### src/rtl/svm_pkg.sv
// svm_pkg: constants and types shared by the SVM stage-1 control slice.
// The sequencer FSM state encoding lives here so the top module and any
// future debug/observation logic agree on one definition.
package svm_pkg;

    localparam int XLEN_PIXEL    = 8;   // bits per pixel in the vector RAMs
    localparam int NUM_OF_PIXELS = 4;   // pixels per test / support vector
    localparam int NUM_OF_SV     = 4;   // number of support vectors (parallel slices)
    localparam int RD_LAT        = 1;   // RAM read latency in cycles
    localparam int MAC_LAT       = 2;   // slice input-to-accumulator latency
    localparam int ADDR_W        = 8;   // pixel address width

    typedef enum logic [2:0] {
        IDLE,
        LOAD,
        CLEAR,
        COMPUTE,
        DRAIN,
        CAPTURE,
        DECIDE,
        DONE
    } svm_state_e;

    // Cycles spent between the last read issue and the kernel capture.
    function automatic int drain_cycles(input int rd_lat, input int mac_lat);
        return rd_lat + mac_lat;
    endfunction

endpackage

### src/rtl/svm_stage1_sequencer_if.sv
// svm_stage1_sequencer_if: control/handshake bundle between the stage-1
// sequencer (master) and the RAMs, dot-product slices and decision block
// around it (slave).
interface svm_stage1_sequencer_if #(
    parameter int ADDR_W = 8
);
    logic              start;
    logic              abort;
    logic              pix_valid;
    logic              pix_ready;
    logic              ram_we;
    logic              ram_re;
    logic [ADDR_W-1:0] ram_addr;
    logic              mac_clr;
    logic              stall_MEM;
    logic              kernel_capture;
    logic              decision_funct_en;
    logic              dec_valid;
    logic              busy;
    logic              done;

    modport master (
        input  start, abort, pix_valid, dec_valid,
        output pix_ready, ram_we, ram_re, ram_addr, mac_clr, stall_MEM,
               kernel_capture, decision_funct_en, busy, done
    );

    modport slave (
        output start, abort, pix_valid, dec_valid,
        input  pix_ready, ram_we, ram_re, ram_addr, mac_clr, stall_MEM,
               kernel_capture, decision_funct_en, busy, done
    );
endinterface

### src/rtl/svm_seq_counter.sv
// svm_seq_counter: small up-counter with synchronous clear and load and a
// terminal-count flag. It saturates at MAX so it can never run past the
// last valid index.
module svm_seq_counter #(
    parameter int W   = 8,
    parameter int MAX = 3
) (
    input  logic         clk,
    input  logic         rst,
    input  logic         clr,
    input  logic         load,
    input  logic [W-1:0] load_val,
    input  logic         inc,
    output logic [W-1:0] count,
    output logic         tc
);

    assign tc = (count == W'(MAX));

    // Count register: clear beats load beats increment; hold at MAX.
    always_ff @(posedge clk or negedge rst) begin
        if (!rst) begin
            count <= '0;
        end else if (clr) begin
            count <= '0;
        end else if (load) begin
            count <= load_val;
        end else if (inc && !tc) begin
            count <= count + W'(1);
        end
    end

endmodule

### src/rtl/svm_stage1_sequencer.sv
// svm_stage1_sequencer: control FSM for the SVM first stage. It loads a test
// vector into RAM, streams every pixel address to the support-vector RAMs
// while the dot-product slices accumulate, waits out the read + MAC pipeline,
// captures the kernel results and hands over to the decision function.
// Every output is a flop; nothing combinational reaches a port.
module svm_stage1_sequencer
    import svm_pkg::*;
#(
    parameter int NUM_OF_PIXELS = svm_pkg::NUM_OF_PIXELS,
    parameter int RD_LAT        = svm_pkg::RD_LAT,
    parameter int MAC_LAT       = svm_pkg::MAC_LAT,
    parameter int ADDR_W        = svm_pkg::ADDR_W
) (
    input  logic                   clk,
    input  logic                   rst,
    svm_stage1_sequencer_if.master bus
);

    svm_state_e        state;

    logic              pix_ready_q;
    logic              ram_we_q;
    logic              ram_re_q;
    logic [ADDR_W-1:0] ram_addr_q;
    logic              mac_clr_q;
    logic              kernel_capture_q;
    logic              dec_en_q;
    logic              busy_q;
    logic              done_q;

    // stall_pipe[0] is "no read issued last cycle"; the oldest stage drives
    // stall_MEM so the slices run exactly while read data is arriving.
    logic [RD_LAT-1:0] stall_pipe;

    logic [ADDR_W-1:0] pix_count;
    logic              pix_tc;
    logic [ADDR_W-1:0] drain_count;
    logic              drain_tc;

    logic              abort_now;
    logic              pix_clr;
    logic              pix_inc;
    logic              drain_clr;
    logic              drain_inc;

    // Counter control decoded from the current state and the live inputs.
    // NOTE: every signal gets a default before the conditions so no path
    // leaves one unassigned, which would otherwise infer a latch.
    always_comb begin
        abort_now = 1'b0;
        pix_clr   = 1'b0;
        pix_inc   = 1'b0;
        drain_clr = 1'b1;
        drain_inc = 1'b0;

        abort_now = bus.abort && (state != IDLE);
        pix_clr   = abort_now || (state == IDLE) || (state == CLEAR);
        pix_inc   = !abort_now && !pix_tc &&
                    (((state == LOAD) && bus.pix_valid) || (state == COMPUTE));
        drain_clr = abort_now || (state != DRAIN);
        drain_inc = (state == DRAIN) && !drain_tc;
    end

    svm_seq_counter #(
        .W   (ADDR_W),
        .MAX (NUM_OF_PIXELS - 1)
    ) u_pix_counter (
        .clk      (clk),
        .rst      (rst),
        .clr      (pix_clr),
        .load     (1'b0),
        .load_val ('0),
        .inc      (pix_inc),
        .count    (pix_count),
        .tc       (pix_tc)
    );

    svm_seq_counter #(
        .W   (ADDR_W),
        .MAX (drain_cycles(RD_LAT, MAC_LAT) - 1)
    ) u_drain_counter (
        .clk      (clk),
        .rst      (rst),
        .clr      (drain_clr),
        .load     (1'b0),
        .load_val ('0),
        .inc      (drain_inc),
        .count    (drain_count),
        .tc       (drain_tc)
    );

    // Sequencer FSM with all port values registered alongside the state.
    // NOTE: non-blocking assignments throughout, so every flop here samples
    // the pre-edge values no matter the statement order.
    always_ff @(posedge clk or negedge rst) begin
        if (!rst) begin
            state            <= IDLE;
            pix_ready_q      <= 1'b0;
            ram_we_q         <= 1'b0;
            ram_re_q         <= 1'b0;
            ram_addr_q       <= '0;
            mac_clr_q        <= 1'b0;
            kernel_capture_q <= 1'b0;
            dec_en_q         <= 1'b0;
            busy_q           <= 1'b0;
            done_q           <= 1'b0;
            // NOTE: this delay line must come out of reset reading "stalled",
            // so unlike a RAM array it is reset like any other control flop.
            stall_pipe       <= '1;
        end else begin
            // Single-cycle strobes default low each cycle.
            ram_we_q         <= 1'b0;
            mac_clr_q        <= 1'b0;
            kernel_capture_q <= 1'b0;
            done_q           <= 1'b0;

            for (int i = RD_LAT - 1; i > 0; i--) begin
                stall_pipe[i] <= stall_pipe[i-1];
            end
            stall_pipe[0] <= ~ram_re_q;

            if (abort_now) begin
                // Abort beats every other transition and flushes the slices.
                state       <= IDLE;
                pix_ready_q <= 1'b0;
                ram_re_q    <= 1'b0;
                ram_addr_q  <= '0;
                dec_en_q    <= 1'b0;
                busy_q      <= 1'b0;
                stall_pipe  <= '1;
            end else begin
                unique case (state)
                    IDLE: begin
                        if (bus.start) begin
                            state       <= LOAD;
                            pix_ready_q <= 1'b1;
                            busy_q      <= 1'b1;
                        end
                    end
                    LOAD: begin
                        // The write lands the cycle after the pixel is taken.
                        if (bus.pix_valid) begin
                            ram_we_q   <= 1'b1;
                            ram_addr_q <= pix_count;
                            if (pix_tc) begin
                                state       <= CLEAR;
                                pix_ready_q <= 1'b0;
                                mac_clr_q   <= 1'b1;
                            end
                        end
                    end
                    CLEAR: begin
                        state      <= COMPUTE;
                        ram_re_q   <= 1'b1;
                        ram_addr_q <= '0;
                    end
                    COMPUTE: begin
                        if (pix_tc) begin
                            state    <= DRAIN;
                            ram_re_q <= 1'b0;
                        end else begin
                            ram_addr_q <= pix_count + ADDR_W'(1);
                        end
                    end
                    DRAIN: begin
                        if (drain_tc) begin
                            state            <= CAPTURE;
                            kernel_capture_q <= 1'b1;
                        end
                    end
                    CAPTURE: begin
                        state    <= DECIDE;
                        dec_en_q <= 1'b1;
                    end
                    DECIDE: begin
                        if (bus.dec_valid) begin
                            state    <= DONE;
                            dec_en_q <= 1'b0;
                            done_q   <= 1'b1;
                        end
                    end
                    DONE: begin
                        state  <= IDLE;
                        busy_q <= 1'b0;
                    end
                    default: begin
                        state <= IDLE;
                    end
                endcase
            end
        end
    end

    assign bus.pix_ready         = pix_ready_q;
    assign bus.ram_we            = ram_we_q;
    assign bus.ram_re            = ram_re_q;
    assign bus.ram_addr          = ram_addr_q;
    assign bus.mac_clr           = mac_clr_q;
    assign bus.stall_MEM         = stall_pipe[RD_LAT-1];
    assign bus.kernel_capture    = kernel_capture_q;
    assign bus.decision_funct_en = dec_en_q;
    assign bus.busy              = busy_q;
    assign bus.done              = done_q;

endmodule

### src/flat_wrapper.sv
// flat-port wrapper written by rule: the top's interface ports become plain ports
module svm_stage1_sequencer_flat import svm_pkg::*;
#(
    parameter int NUM_OF_PIXELS = svm_pkg::NUM_OF_PIXELS,
    parameter int RD_LAT        = svm_pkg::RD_LAT,
    parameter int MAC_LAT       = svm_pkg::MAC_LAT,
    parameter int ADDR_W        = svm_pkg::ADDR_W
)
  (clk, rst, bus_start, bus_abort, bus_pix_valid, bus_dec_valid, bus_pix_ready, bus_ram_we, bus_ram_re, bus_ram_addr, bus_mac_clr, bus_stall_MEM, bus_kernel_capture, bus_decision_funct_en, bus_busy, bus_done);
  svm_stage1_sequencer_if #(.ADDR_W(ADDR_W)) bus_i ();
  input  logic clk;
  input  logic rst;
  input wire logic [$bits(bus_i.start)-1:0] bus_start;
  input wire logic [$bits(bus_i.abort)-1:0] bus_abort;
  input wire logic [$bits(bus_i.pix_valid)-1:0] bus_pix_valid;
  input wire logic [$bits(bus_i.dec_valid)-1:0] bus_dec_valid;
  output wire logic [$bits(bus_i.pix_ready)-1:0] bus_pix_ready;
  output wire logic [$bits(bus_i.ram_we)-1:0] bus_ram_we;
  output wire logic [$bits(bus_i.ram_re)-1:0] bus_ram_re;
  output wire logic [$bits(bus_i.ram_addr)-1:0] bus_ram_addr;
  output wire logic [$bits(bus_i.mac_clr)-1:0] bus_mac_clr;
  output wire logic [$bits(bus_i.stall_MEM)-1:0] bus_stall_MEM;
  output wire logic [$bits(bus_i.kernel_capture)-1:0] bus_kernel_capture;
  output wire logic [$bits(bus_i.decision_funct_en)-1:0] bus_decision_funct_en;
  output wire logic [$bits(bus_i.busy)-1:0] bus_busy;
  output wire logic [$bits(bus_i.done)-1:0] bus_done;
  assign bus_i.start = bus_start;
  assign bus_i.abort = bus_abort;
  assign bus_i.pix_valid = bus_pix_valid;
  assign bus_i.dec_valid = bus_dec_valid;
  assign bus_pix_ready = bus_i.pix_ready;
  assign bus_ram_we = bus_i.ram_we;
  assign bus_ram_re = bus_i.ram_re;
  assign bus_ram_addr = bus_i.ram_addr;
  assign bus_mac_clr = bus_i.mac_clr;
  assign bus_stall_MEM = bus_i.stall_MEM;
  assign bus_kernel_capture = bus_i.kernel_capture;
  assign bus_decision_funct_en = bus_i.decision_funct_en;
  assign bus_busy = bus_i.busy;
  assign bus_done = bus_i.done;
  svm_stage1_sequencer #(.NUM_OF_PIXELS(NUM_OF_PIXELS), .RD_LAT(RD_LAT), .MAC_LAT(MAC_LAT), .ADDR_W(ADDR_W)) u_core (.clk(clk), .rst(rst), .bus(bus_i));
endmodule
### config.mk
export PLATFORM = asap7
export DESIGN_NAME = svm_stage1_sequencer_flat
export DESIGN_NICKNAME = d
export VERILOG_FILES = /design/src/rtl/svm_pkg.sv /design/src/rtl/svm_stage1_sequencer_if.sv /design/src/rtl/svm_seq_counter.sv /design/src/rtl/svm_stage1_sequencer.sv /design/src/flat_wrapper.sv
export SDC_FILE = /design/constraint.sdc
export NUM_CORES = 1
export LEC_CHECK = 0
export BUFFER_PORTS_ARGS = -buffer_cell BUFx2_ASAP7_75t_R
export CAP_MARGIN = 20
export CELL_PAD_IN_SITES_DETAIL_PLACEMENT = 0
export CELL_PAD_IN_SITES_GLOBAL_PLACEMENT = 2
export CORE_MARGIN = 2
export CORE_UTILIZATION = 43
export CORNER = BC
export DETAILED_ROUTE_END_ITERATION = 6
export PLACE_DENSITY = 0.86
export SLEW_MARGIN = 5
export SYNTH_ARGS = -nofsm -noshare
export SYNTH_HDL_FRONTEND = slang
export SYNTH_SLANG_ARGS = --single-unit
### constraint.sdc
# times in ps, capacitances in fF
create_clock -name clk -period 541 [get_ports clk]
set_clock_uncertainty 5 [all_clocks]
set_input_delay 54.1 -clock clk [delete_from_list [all_inputs] [get_ports clk]]
set_output_delay 54.1 -clock clk [all_outputs]
set_load 1 [all_outputs]
# Yosys cells after proc, flatten, opt, wreduce, memory -nomap -nowiden
# Cells that the tools add are included.
# op_classes
n_mux	42
n_reduce_logical	29
addsub	2
n_eq_ne	17
bitwise_logic	1
# op_table
cell	n
two-way mux 8 bit	7
one-hot mux 3 bit (8 select lines)	1
one-hot mux 8 bit (3 select lines)	1
two-way mux 1 bit	22
two-way mux 3 bit	7
adder 8 x 1 -> 8 bit (second input constant)	2
equality test 8 x 2 -> 1 bit (second input constant)	2
nonzero test 3 bit	5
equality test 3 bit (second input constant)	4
inequality test 3 x 1 -> 1 bit (second input constant)	3
inequality test 3 x 2 -> 1 bit (second input constant)	3
one-hot mux 1 bit (2 select lines)	4
logical AND 1 bit	7
equality test 3 x 2 -> 1 bit (second input constant)	2
inequality test 3 bit (second input constant)	2
AND reduction 2 bit	3
AND reduction 6 bit	1
logical OR 1 bit	4
AND reduction 4 bit	1
nonzero test 2 bit	2
nonzero test 4 bit	1
equality test 3 x 1 -> 1 bit (second input constant)	1
zero test 1 bit	3
zero test 3 bit	1
2 further kinds	2
# totals
reg_bits	36
input_bits	6

# Logic depth before layout (Yosys ltp)
# Gate-level depths: netlist of run 1.
# depth
word_depth	8
mapped_depth	8

# By module
# From an unflattened synthesis of run 1, not the netlist that was laid out.
# unflattened
hier_cells	303
hier_area_um2	38.462
# by_module_without_submodules
mod	cells_per_inst	area_each_um2	n_inst	seq_area_each_um2
svm_stage1_sequencer	157	20.354	1	7.582
svm_seq_counter at u_core.u_pix_counter	73	9.112	1	3.033
svm_seq_counter at u_core.u_drain_counter	73	8.996	1	3.033

# Worst setup path after synthesis of run 1
# OpenSTA, ideal clock, no wires.
# synth_timing
kind	reg-to-reg
from	reg u_core.u_pix_counter.count[5]
to	reg u_core.u_pix_counter.count[6]
synth_period_minus_slack_ps	206.3
path_slack_ps	334.7
stages_incl_launch_ff	9
n_path_buf	3
arrival_ps	186.6
cell_sequence	DFFASRHQNx1 -> BUFx4f -> AND5x1 -> NAND3x1 -> BUFx3 -> OAI21x1 -> BUFx3 -> AO21x1 -> OA21x2
# synth_via
elab_chain_cells	6
elab_cells_between_ends	9
cone_classes	add/sub: 1; eq/ne: 1; mux: 2; reduce/logical: 5
# synth_rtl
item	line_no	rtl
start: declaration	svm_seq_counter.sv:14	output logic [W-1:0] count,
start signal: assignment	svm_seq_counter.sv:27	count <= load_val;
start signal: assignment	svm_seq_counter.sv:29	count <= count + W'(1);
branches (longest 6 deep; another with adder 8 x 1 -> 8 bit)	-	
# Several ways; the timed one is not identified. The select of a mux whose other input is x is not followed.
# A chain may end at the register's enable or synchronous reset.

# Worst setup path after layout of run 1
# layout_timing
from	reg u_core.state[0]
to	reg u_core.u_pix_counter.count[0]
# layout_via
elab_chain_cells	7
elab_cells_between_ends	16
cone_classes	eq/ne: 3; mux: 1; reduce/logical: 12
# layout_rtl
item	line_no	rtl
start: declaration	svm_stage1_sequencer.sv:19	svm_state_e state;
start signal: assignment	svm_stage1_sequencer.sv:97	state <= IDLE;
start signal: assignment	svm_stage1_sequencer.sv:124	state <= IDLE;
start signal: assignment	svm_stage1_sequencer.sv:135	state <= LOAD;
nonzero test 3 bit	svm_stage1_sequencer.sv:56	abort_now = bus.abort && (state != IDLE);
logical AND 1 bit	svm_stage1_sequencer.sv:56	
zero test 1 bit	svm_stage1_sequencer.sv:58	pix_inc = !abort_now && !pix_tc &&
logical AND 1 bit (2 in a row)	svm_stage1_sequencer.sv:58	
logical AND 1 bit	svm_seq_counter.sv:28	end else if (inc && !tc) begin
nonzero test 2 bit (no line)	-	
# Several ways; a longest one is shown, not always the timed one.

==> summary.md, run 1 <==
| Metric | Value |
|---|---|
| M2 Usage GRT | about an eighth |
| Resized cells post-CTS | 0 |
| Hold WC Path Type | primary input to async pin |
| # nets final | slightly below 300 |
| Sw power | 158 uW |
| Total Routing Usage GR | around 4.8% |
| Sw Ratio | around 46% |
| Initial drt markers | 73 |
| Cell count after synthesis | 238 |
| Post-synth top flop | DFFASRHQNx1 |
| Total power | 346 uW |
| Critical Path Start Type | flip-flop |
| Boundary Pins | 23 |
| CORE AREA | 72.3 sq um |
| Post-synth top area share | a little over two fifths |
| Status | complete, no violations |
| Layout cell share with drive strength beyond 1 | 27.1% |
| Area leader, netlist | DFFASRHQNx1 |
| MaxCap Viol Count | 0 |
| Required @ worst endpoint | ~560 ps |
| Crit Path Category | flip-flop to flip-flop |
| Worst slew pin tran | 145 ps |
| Post-route ant nets | 0 |
| Largest cells by area after synthesis | DFFASRHQNx1 42%, OA21x2 5.3%, AO21x1 5.1% |
| Ant diodes | 0 |
| Busiest grt layer | M2 |
| Hpwl dp | 457 um |
| Synth unique cells | 31 |
| Crit Path Max Fanout | 20 |
| Worst R2R Start | u_core.state[0] |
| Setup TNS | 0 ps |
| Number of setup violations in the final report | 0 |
| Fin crit share | between 50% and 60% |
| Post-CTS Setup Inserts | 0 |
| Async S/R FF share, synth | 100% |
| Comb pwr share | 48.1% |
| Layout area overhead | 12.2% |
| Routability congestion estimate | 0.554 |
| Most common cell in the synthesized netlist | DFFASRHQNx1 |
| Total Wirelength | ~630 um |
| First-pass GRT wire length | 1.04 mm |
| Pint | 188 uW |
| Yosys warns | 1 |
| Seq cells post-synth | 36 |
| Vias/cell | 6.76 |
| Vias | 2338 |
| Std-Cell Rows | 31 |
| Width of the die | roughly 13 um |
| Insertion delay to the later sink of the worst-skew pair | 39 ps |
| CTS tree | built |
| Clk buf depth | 2 |
| Power per cell area | around 9500 nW/um^2 |
| Syn avg cell area | 0.137 sq um |
| Slew Limit Fails | 0 |
| Slew margin rel. | 54.7% |
| Wire per inst | ~1.8 um |
| Vias in the first global route | 2062 |
| Sequential Power Share | about a third |
| Place WS | around 240 ps |
| Util after Layout | 50.5% |
| Leak | 17.3 nW |
| Die Y | 12.7 um |
| Fin. Hold Viols | 0 |
| Htree depth | 2 |
| Synth Cell Area | ~33 sq um |
| Clock Power Share | a little under a fifth |
| Clock sink count | 36 |
| Num CTS Buffers | 5 |
| Seq/Total Area, Yosys | a little over two fifths |
| Maximum VDD drop | 2.00 mV |
| CTS Hold Bufs | 0 |
| Clock root buffer | BUFx2 |
| Hold Slack | 19.3 ps |
| Crit end category | flip-flop |
| PortBufs | 22 |
| Die area | 161 sq um |
| Synth cell count leaders | 36 x DFFASRHQNx1, 32 x INVx1, 19 x AO21x1 |
| RSZ-0062 raised after global routing | false |
| Clock Pin Slew Worst Setup and Hold Paths | 25 ps |
| Critical Path AT | 328 ps |
| Residual DRC | 0 |
| Fmax | 3260 MHz |
| Pre-antenna DRT Iters | 3 |
| Initial Util | 45.0% |
| M4 Use GR | approximately 1.6% |
| Largest net degree at the start of global routing | 37 |
| Worst setup path start | u_core.state[0] |
| Setup ws final | 235 ps |
| Overflow after GRT | 0 |
| Post-layout minimum cycle time | 306 ps |
| M3 usage | 8.71% |
-- stage by stage --
stage | instances | cell area [sq um]
after floorplan | 273 | 34.1
after global placement | 338 | 35.8
after detailed placement | 338 | 35.8
after CTS | 346 | 36.5
after global routing | 346 | 36.5
final | 346 | 36.5
-- logic make-up (layout without fill, tap and decap cells) --
family | after synthesis | in the layout | synth area share (%)
simple gates | 70 | 70 | 21.0
buf+inv | 54 | 65 | 10.1
xor+xnor | 2 | 2 | 0.986
compound gates | 75 | 75 | 25.8
other cells | 1 | 36 | 0.134
flops | 36 | 36 | 42.0
-- per-layer routing --
metal  wire (um)  vias to the layer above
M2           280                     1323
M4            46                       17
M7             0                        -
M1             -                      891
M5            15                        0
M3           293                      107
M6             0                        0
-- final cells by class --
class | instances | area, sq um
clock buffer | 7 | 0.671
clock inverter | 1 | 0.0729
fill | 423 | 35.8
inverter | 35 | 1.57
multi-input combinational | 147 | 15.5
sequential | 36 | 13.6
tap | 62 | 1.81
tie | 36 | 1.57
timing repair buffer | 22 | 1.60
-- final timing paths --
kind / endpoint / slack [ps] / cells past startpoint
worst min register to register: u_core.bus.ram_addr[2] / 34 / 1
max in group asynchronous: u_core.bus.stall_MEM / 445 / 1
worst min-delay path: u_core.u_pix_counter.count[0] / 19 / 1
worst max register to register: u_core.u_pix_counter.count[0] / 235 / 5
min in group clk: u_core.bus.done / 27 / 2
worst max-delay path: u_core.u_pix_counter.count[0] / 235 / 5
-- registers in the layout (all words and copies together) (netlist names), 3 cells and up --
name	count
u_core.u_pix_counter.count	8
u_core.u_drain_counter.count	8
u_core.bus.ram_addr	8
u_core.state	3
-- layout by cell type (no fill, tap or decap) --
cell type	n
OR4x1	9
NAND2x1	10
DFFASRHQNx1	36
AO21x1	19
XOR2x2	2
AND5x1	6
AO32x1	1
OA211x2	12
INVx1	32
AND2x2	5
INVx2	3
AOI21x1	2
OR3x1	8
AOI22x1	2
AO31x2	1
OR2x2	6
TIEHIx1	36
AND3x1	9
NOR2x1	5
AND4x1	4
OR3x2	1
OAI22x1	8
BUFx2	28
INVx3	1
OR5x1	4
OA21x2	17
BUFx12	1
OAI21x1	11
NAND3x1	3
AO22x1	2
-- worst max-delay path, stage by stage, from the launching register on --
cell	delay (ps)
DFFASRHQNx1	90
INVx1	53
AND5x1	45
OAI21x1	55
AND3x1	27
OR2x2	14
-- power groups by stage --
stage / clock, mW / sequential, mW / combinational (mW)
after global placement: 0 / 0.119 / 0.166
final: 0.0626 / 0.117 / 0.166
after global routing: 0.0672 / 0.119 / 0.176
after CTS: 0.0640 / 0.117 / 0.167
after detailed placement: 0 / 0.119 / 0.167
after floorplan: 0 / 0.0950 / 0.181
Power figures use the tool's default switching activity.
==> run 2: changes to the inputs <==
--- a/config.mk
+++ b/config.mk
@@ -5,15 +5,16 @@
 export SDC_FILE = /design/constraint.sdc
 export NUM_CORES = 1
 export LEC_CHECK = 0
+export ABC_AREA = 1
 export BUFFER_PORTS_ARGS = -buffer_cell BUFx2_ASAP7_75t_R
 export CAP_MARGIN = 20
 export CELL_PAD_IN_SITES_DETAIL_PLACEMENT = 0
 export CELL_PAD_IN_SITES_GLOBAL_PLACEMENT = 2
 export CORE_MARGIN = 2
-export CORE_UTILIZATION = 43
+export CORE_UTILIZATION = 37
 export CORNER = BC
 export DETAILED_ROUTE_END_ITERATION = 6
-export PLACE_DENSITY = 0.86
+export PLACE_DENSITY = 0.78
 export SLEW_MARGIN = 5
 export SYNTH_ARGS = -nofsm -noshare
 export SYNTH_HDL_FRONTEND = slang
==> constraint.sdc (replaced) <==
# times in ps, capacitances in fF
create_clock -name clk -period 250 [get_ports clk]
set_clock_uncertainty 5 [all_clocks]
set_input_delay 25 -clock clk [delete_from_list [all_inputs] [get_ports clk]]
set_output_delay 25 -clock clk [all_outputs]
set_load 1 [all_outputs]
==> run 2 against run 1 <==
The flow now finishes with violations (hold timing). Via count is 5.0% lower. Utilization is 6.8 points lower. Power is 130% higher. Routed wire length fell by 2.7%. Largest power group unchanged. Sequential share of layout area decreased by 4.9 points. First-iteration DRC count down 56%. Critical path depth rose by 2. Non-clock buffer count rose by 9. Critical path type unchanged. Hold slack lost 21 ps.
==> summary.md, run 2 <==
| Metric | Value |
|---|---|
| Status | finished, violations left (was complete, no violations) |
| Failing checks | hold timing |
| Post-route ant nets | 0 (unchanged) |
| Place WS | 30.3 ps (was 242 ps) |
| Vias in the first global route | 2156 (was 2062) |
| Wire per inst | 1.54 um (was 1.83 um) |
| Hold WC Path Type | primary input to async pin (unchanged) |
| Post-layout minimum cycle time | 222 ps (was 306 ps) |
| Boundary Pins | 23 (unchanged) |
| Overflow after GRT | 0 (unchanged) |
| Fin crit share | 88.9% (was 56.6%) |
| Clock root buffer | BUFx2 (unchanged) |
| Die Y | 13.9 um (was 12.7 um) |
| Hold Slack | -2.12 ps (was 19.3 ps) |
| Htree depth | 2 (unchanged) |
| Crit Path Category | flip-flop to flip-flop (unchanged) |
| Ant diodes | 0 (unchanged) |
| Top cell family by delay on the critical path | simple AND/OR/NAND/NOR gates (was flip-flops) |
| Post-synth top area share | 37.3% (was 42.0%) |
| Resized cells post-CTS | 0 (unchanged) |
| Fmax | 4500 MHz (was 3260 MHz) |
| Seq cells post-synth | 36 (unchanged) |
| Async S/R FF share, synth | 100% (unchanged) |
| DR WL M4 | 40 um (was 46 um) |
| Area leader, netlist | DFFASRHQNx1 (unchanged) |
| Cell count after synthesis | 263 (was 238) |
| R2r endpoint | u_core.bus.ram_addr[2] (was u_core.u_pix_counter.count[0]) |
| Area of the multi-input gates | 18.9 sq um (was 15.5 sq um) |
| Syn avg cell area | 0.139 sq um (was 0.137 sq um) |
| Yosys warns | 1 (unchanged) |
| Hpwl dp | 500 um (was 457 um) |
| Pre-antenna DRT Iters | 3 (unchanged) |
| Commonest non-fill, non-tap cells in the layout | 43 x INVx1, 38 x NAND2x1, 36 x DFFASRHQNx1, 36 x TIEHIx1, 34 x OAI21x1 (was 36 x DFFASRHQNx1, 36 x TIEHIx1, 32 x INVx1) |
| Worst R2R Start | u_core.state[0] (unchanged) |
| Layout area overhead | 14.7% (was 12.2%) |
| Clock Pin Slew Worst Setup and Hold Paths | 25 ps (about the same) |
| Critical Path Start Type | flip-flop (unchanged) |
| Total Routing Usage GR | 4.10% (was 4.82%) |
| Leak | 21.1 nW (was 17.3 nW) |
| Post-synth top flop | DFFASRHQNx1 (unchanged) |
| Slowest cell on the critical path | DFFASRHQNx1 (unchanged) |
| MaxCap Viol Count | 0 (unchanged) |
| Num CTS Buffers | 5 (unchanged) |
| Critical Path AT | 251 ps (was 328 ps) |
| Maximum VDD drop | 4.94 mV (was 2.00 mV) |
| R2r setup slk | 28 ps (was 235 ps) |
| Most common cell in the synthesized netlist | INVx1 (was DFFASRHQNx1) |
| Crit end category | flip-flop (unchanged) |
| Residual DRC | 0 (unchanged) |
| Routability congestion estimate | 0.544 (was 0.554) |
| CTS tree | built (unchanged) |
| Vias/cell | 5.55 (was 6.76) |
| Required @ worst endpoint | 279 ps (was 562 ps) |
| Register area | 13.6 sq um (unchanged) |
| M2 wire length | 289 um (was 280 um) |
| Setup ws final | 27.7 ps (was 235 ps) |
| DR WL M3 | 273 um (was 293 um) |
| Number of setup violations in the final report | 0 (unchanged) |
| RSZ-0062 raised after global routing | false (unchanged) |
| Synth Cell Area | 36.6 sq um (was 32.5 sq um) |
| Insertion delay to the later sink of the worst-skew pair | 39 ps (about the same) |
| Power per cell area | 19300 nW/um^2 (was 9470 nW/um^2) |
| Synth cell count leaders | 43 x INVx1, 38 x NAND2x1, 36 x DFFASRHQNx1 (was 36 x DFFASRHQNx1, 32 x INVx1, 19 x AO21x1) |
| Crit Path Max Fanout | 16 (was 20) |
| Critical-path cell list | NOR2x2, NAND2x2, NOR2x2, NAND2x2, NAND3x2, NAND2x1, OAI21x1 (was INVx1, AND5x1, OAI21x1, AND3x1, OR2x2) |
| Setup TNS | 0 ps (unchanged) |
| Clk buf depth | 2 (unchanged) |
| Worst slew pin tran | 120 ps (was 145 ps) |
| Width of the die | 13.9 um (was 12.7 um) |
| Largest net degree at the start of global routing | 37 (unchanged) |
| Largest cells by area after synthesis | DFFASRHQNx1 37%, OAI21x1 11%, NAND2x1 9.1% (was DFFASRHQNx1 42%, OA21x2 5.3%, AO21x1 5.1%) |
| Initial Util | 38.1% (was 45.0%) |
| First-pass GRT wire length | 1.04 mm (about the same) |
| Initial drt markers | 32 (was 73) |
| Final-layout fill cell count | 528 (was 423) |
| Uppermost routed layer | M5 (unchanged) |
| PortBufs | 22 (unchanged) |
| WP buf/inv | 0 (was 1) |
| Vias | 2220 (was 2338) |
| Clock sink count | 36 (unchanged) |
| R2R depth | 7 (was 5) |
| Total Wirelength | 617 um (was 634 um) |
| Slowest stage delay, CP | 71 ps (was 90 ps) |
| CORE AREA | 96.1 sq um (was 72.3 sq um) |
| Die area | 195 sq um (was 161 sq um) |
| Std-Cell Rows | 36 (was 31) |
| Slew Limit Fails | 0 (unchanged) |
| Synth unique cells | 32 (was 31) |
| Seq/Total Area, Yosys | 37.3% (was 42.0%) |
| Most common cell after layout, fill and taps aside | INVx1 |
| Layout cell share with drive strength beyond 1 | 25.9% (was 27.1%) |
| Fin. Hold Viols | 2 (was 0) |
| # nets final | 333 (was 289) |
| Slew margin rel. | 62.4% (was 54.7%) |
## run 2: cell types whose count changed after synthesis, sizes merged, moves of 9 or more
| cell | before | now |
|---|---|---|
| NOR2 | 5 | 31 |
| OA211 | 12 | 0 |
| AO21 | 19 | 9 |
| NAND2 | 10 | 51 |
| OAI21 | 11 | 34 |
| OA21 | 17 | 3 |
| INV | 35 | 49 |
| OR3 | 9 | 0 |
| BUF | 19 | 9 |
## run 2: layer usage
layer  global-route usage, %  up-vias
M1                         -      904
M2                      10.1     1227
M3                      7.46       74
M4                      1.25       15
M5                      1.26        0
M6                         0        0
M7                         0        -
## run 2: layout make-up
cell class / count / area share, %
Clock buffer: 8 / 2.40
Inverter: 49 / 5.63
Multi-Input combinational cell: 168 / 45.1
Sequential cell: 36 / 32.5
Tap cell: 72 / 5.00
Tie cell: 36 / 3.75
Timing Repair Buffer: 31 / 5.59
## run 2: worst max path at each step
| stage | slack [ps] | cells past startpoint | to | startpoint |
|---|---|---|---|---|
| 6_report | 28 | 7 | u_core.bus.ram_addr[2] | u_core.state[0] |
| 2_1_floorplan | 55 | 9 | u_core.bus.ram_addr[5] | u_core.state[2] |
| 3_3_place_gp | 30 | 8 | u_core.state[0] | u_core.state[0] |
| 3_5_place_dp | 30 | 8 | u_core.state[0] | u_core.state[0] |
| 4_1_cts | 26 | 7 | u_core.bus.ram_addr[2] | u_core.state[0] |
| 5_1_grt | 17 | 7 | u_core.bus.ram_addr[4] | u_core.state[2] |
## run 2: metrics by stage
stage	power, mW	cell area [sq um]	utilization, %	std cells
floorplan	0.641	38.1	-	298
global placement	0.645	40.8	42.4	389
detailed placement	0.646	40.8	42.4	389
CTS	0.819	41.9	43.6	399
global route	0.847	42.0	43.7	400
finish	0.811	42.0	43.7	400
## run 2: power by group
part | internal, mW | switching, mW | leakage [nW]
Combinational | 0.138 | 0.286 | 16.6
Clock | 0.0988 | 0.0747 | 0.826
Sequential | 0.182 | 0.0322 | 3.70
Total | 0.419 | 0.392 | 21.1
## run 2: cells by family after synthesis
| kind of cell | Yosys count | share of synthesized area [%] |
|---|---|---|
| AND/OR/NAND/NOR | 107 | 31.9 |
| XOR/XNOR | 3 | 1.31 |
| other | 1 | 0.119 |
| flip-flops | 36 | 37.3 |
| buffers and inverters | 58 | 10.9 |
| AO/OA/AOI/OAI | 58 | 18.5 |
## run 2: repair_timing
action | CTS | global route
hold buffers | 2 | 1
hold endpoints to repair | 2 | 1
setup buffers | 0 | 0
==> run 3: changes to the inputs <==
--- a/config.mk
+++ b/config.mk
@@ -5,16 +5,15 @@
 export SDC_FILE = /design/constraint.sdc
 export NUM_CORES = 1
 export LEC_CHECK = 0
-export ABC_AREA = 1
 export BUFFER_PORTS_ARGS = -buffer_cell BUFx2_ASAP7_75t_R
 export CAP_MARGIN = 20
 export CELL_PAD_IN_SITES_DETAIL_PLACEMENT = 0
 export CELL_PAD_IN_SITES_GLOBAL_PLACEMENT = 2
 export CORE_MARGIN = 2
-export CORE_UTILIZATION = 37
+export CORE_UTILIZATION = 36
 export CORNER = BC
 export DETAILED_ROUTE_END_ITERATION = 6
-export PLACE_DENSITY = 0.78
+export PLACE_DENSITY = 0.77
 export SLEW_MARGIN = 5
 export SYNTH_ARGS = -nofsm -noshare
 export SYNTH_HDL_FRONTEND = slang
==> run 3 against run 2 <==
The run now ends clean. Sequential share of layout area up 3.1 points. Sequential power is 3% higher. Via count up 9.1%. Sequential cell count stayed put. Critical path depth is 2 lower. Critical endpoint is now u_core.bus.ram_addr[5]. First-iteration DRC count increased by 16%. Combinational power is 3% higher. Power decreased by 1.6%. Setup slack worse by 8.0 ps.
==> summary.md, run 3 (synthesis gave the netlist of run 1 again) <==
| Metric | Value |
|---|---|
| Critical Path AT | 251 ps (about the same) |
| Htree depth | 2 (unchanged) |
| Overflow after GRT | 0 (unchanged) |
| Post-route ant nets | 0 (unchanged) |
| CTS Hold Bufs | 2 (unchanged) |
| # nets final | 308 (was 333) |
| Slowest stage delay, CP | 73 ps (was 71 ps) |
| Sequential Power Share | 27.6% (was 26.4%) |
| First-pass GRT wire length | 1.08 mm (was 1.04 mm) |
| Vias in the first global route | 2158 (was 2156) |
| Comb pwr share | 54.8% (was 52.2%) |
| Power per cell area | 20800 nW/um^2 (was 19300 nW/um^2) |
| Std-Cell Rows | 34 (was 36) |
| Insertion delay to the later sink of the worst-skew pair | 40 ps (was 39 ps) |
| Number of setup violations in the final report | 0 (unchanged) |
| Vias/cell | 6.53 (was 5.55) |
| Ant diodes | 0 (unchanged) |
| Cell Count, Final, Fillers Out | 371 (was 400) |
| Sw power | 359 uW (was 392 uW) |
| Sw Ratio | 45.0% (was 48.4%) |
| Layout area overhead | 17.8% (was 14.7%) |
| Placed cells | 361 (was 389) |
| Hpwl dp | 488 um (was 500 um) |
| Slowest cell on the critical path | DFFASRHQNx1 (unchanged) |
| Residual DRC | 0 (unchanged) |
| Width of the die | 13.5 um (was 13.9 um) |
| Num CTS Buffers | 5 (unchanged) |
| Required @ worst endpoint | 271 ps (was 279 ps) |
| Post-layout minimum cycle time | 230 ps (was 222 ps) |
| Resized cells post-CTS | 0 (unchanged) |
| Critical Path Start Type | flip-flop (unchanged) |
| Clk buf depth | 2 (unchanged) |
| Leak | 19.4 nW (was 21.1 nW) |
| Vias | 2422 (was 2220) |
| Total Routing Usage GR | 4.54% (was 4.10%) |
| Top cell family by delay on the critical path | flip-flops (was simple AND/OR/NAND/NOR gates) |
| Total Wirelength | 667 um (was 617 um) |
| Status | complete, no violations (was finished, violations left) |
| Pint | 439 uW (was 419 uW) |
| Fin. Hold Viols | 0 (was 2) |
| Routability congestion estimate | 0.526 (was 0.544) |
| WP buf/inv | 2 (was 0) |
| MaxCap Viol Count | 0 (unchanged) |
| Post-CTS Setup Inserts | 0 (unchanged) |
| Initial drt markers | 37 (was 32) |
| Setup TNS | 0 ps (unchanged) |
| Worst slew pin tran | 121 ps (was 120 ps) |
| Commonest non-fill, non-tap cells in the layout | 36 x DFFASRHQNx1, 36 x TIEHIx1, 32 x INVx1 (was 43 x INVx1, 38 x NAND2x1, 36 x DFFASRHQNx1, 36 x TIEHIx1, 34 x OAI21x1) |
| Largest net degree at the start of global routing | 37 (unchanged) |
| Wire per inst | 1.80 um (was 1.54 um) |
| Fmax | 4340 MHz (was 4500 MHz) |
| Layout cell share with drive strength beyond 1 | 31.7% (was 25.9%) |
| Boundary Pins | 23 (unchanged) |
| Maximum VDD drop | 4.56 mV (was 4.94 mV) |
| Fin crit share | 92.1% (was 88.9%) |
| CORE AREA | 86.8 sq um (was 96.1 sq um) |
| PortBufs | 22 (unchanged) |
| Clock sink count | 36 (unchanged) |
| CTS tree | built (unchanged) |
| Slew Limit Fails | 0 (unchanged) |
| Crit Path Max Fanout | 11 (was 16) |
| Pre-antenna DRT Iters | 4 (was 3) |
| Clock Pin Slew Worst Setup and Hold Paths | 28 ps (was 25 ps) |
| Crit end category | flip-flop (unchanged) |
| Clock root buffer | BUFx2 (unchanged) |
| RSZ-0062 raised after global routing | false (unchanged) |
| Slew margin rel. | 62.3% (was 62.4%) |
| Die Y | 13.5 um (was 13.9 um) |
| Clock Power Share | 17.6% (was 21.4%) |
| Crit Path Category | flip-flop to flip-flop (unchanged) |
| Die area | 182 sq um (was 195 sq um) |
| Hold WC Path Type | primary input to flip-flop (was primary input to async pin) |
| Critical-path cell list | INVx2, OR5x1, OA211x2, BUFx3, OAI22x1 (was NOR2x2, NAND2x2, NOR2x2, NAND2x2, NAND3x2, NAND2x1, OAI21x1) |
| Initial Util | 37.5% (was 38.1%) |
run 3: cell count changes in the layout (fill, tap and decap cells not counted), moves of 12 or more:
cell     delta
NAND2x1    -28
NAND2x2    -13
NOR2x1     -18
OA211x2    +12
OA21x2     +14
OAI21x1    -23
run 3: power groups by stage:
stage | clock network [mW] | registers (mW) | logic [mW]
floorplan | 0 | 0.206 | 0.392
global placement | 0 | 0.225 | 0.438
detailed placement | 0 | 0.225 | 0.437
CTS | 0.144 | 0.220 | 0.439
global route | 0.150 | 0.223 | 0.459
finish | 0.141 | 0.220 | 0.437
run 3: tightest hold or removal path, cell delays in order:
cell     delay, ps
BUFx2           13
INVx1            6
OA21x2          15
AOI21x1          6
run 3: area by class of cell:
| cell class | instances | area [sq um] |
|---|---|---|
| tap | 68 | 1.98 |
| fill | 505 | 48.4 |
| inverter | 35 | 1.57 |
| multi-input combinational | 147 | 15.5 |
| clock inverter | 2 | 0.160 |
| clock buffer | 6 | 0.598 |
| sequential | 36 | 13.6 |
| tie | 36 | 1.57 |
| timing repair buffer | 41 | 3.24 |
run 3: metal layers:
metal  share of wire, %  routed length [um]  vias up  GRT usage [%]
M7                    0                   0        -              0
M6                    0                   0        0              0
M5                  2.5                  17        0           1.19
M4                  6.7                  45       17           1.57
M3                   45                 298      105           8.23
M2                   46                 304     1371           11.2
M1                    -                   -      929              -
run 3: path summary, 6_finish.rpt:
| path | start | end | slack [ps] | cells past startpoint |
|---|---|---|---|---|
| hold reg to reg | u_core.bus.ram_addr[4] | u_core.bus.ram_addr[4] | 34 | 1 |
| min in group asynchronous | rst | u_core.u_drain_counter.count[4] | 9 | 2 |
| setup / recovery | u_core.state[1] | u_core.bus.ram_addr[5] | 20 | 5 |
| setup reg to reg | u_core.state[1] | u_core.bus.ram_addr[5] | 20 | 5 |
| max in group asynchronous | rst | u_core.bus.stall_MEM | 180 | 2 |
| hold / removal | bus_start | u_core.bus.pix_ready | 5 | 4 |
run 3: metrics by stage:
stage / total power, mW / cell area [sq um] / hold WS (ps) / util [%] / worst slack, ps
floorplan: 0.598 / 34.1 / -5.79 / - / 43.7
CTS: 0.803 / 38.3 / 3.27 / 44.2 / 21.2
detailed placement: 0.662 / 37.4 / 34.3 / 43.1 / 28.5
global placement: 0.663 / 37.4 / 33.8 / 43.1 / 30.5
global route: 0.832 / 38.3 / 2.83 / 44.2 / 13.3
finish: 0.798 / 38.3 / 4.69 / 44.2 / 19.7
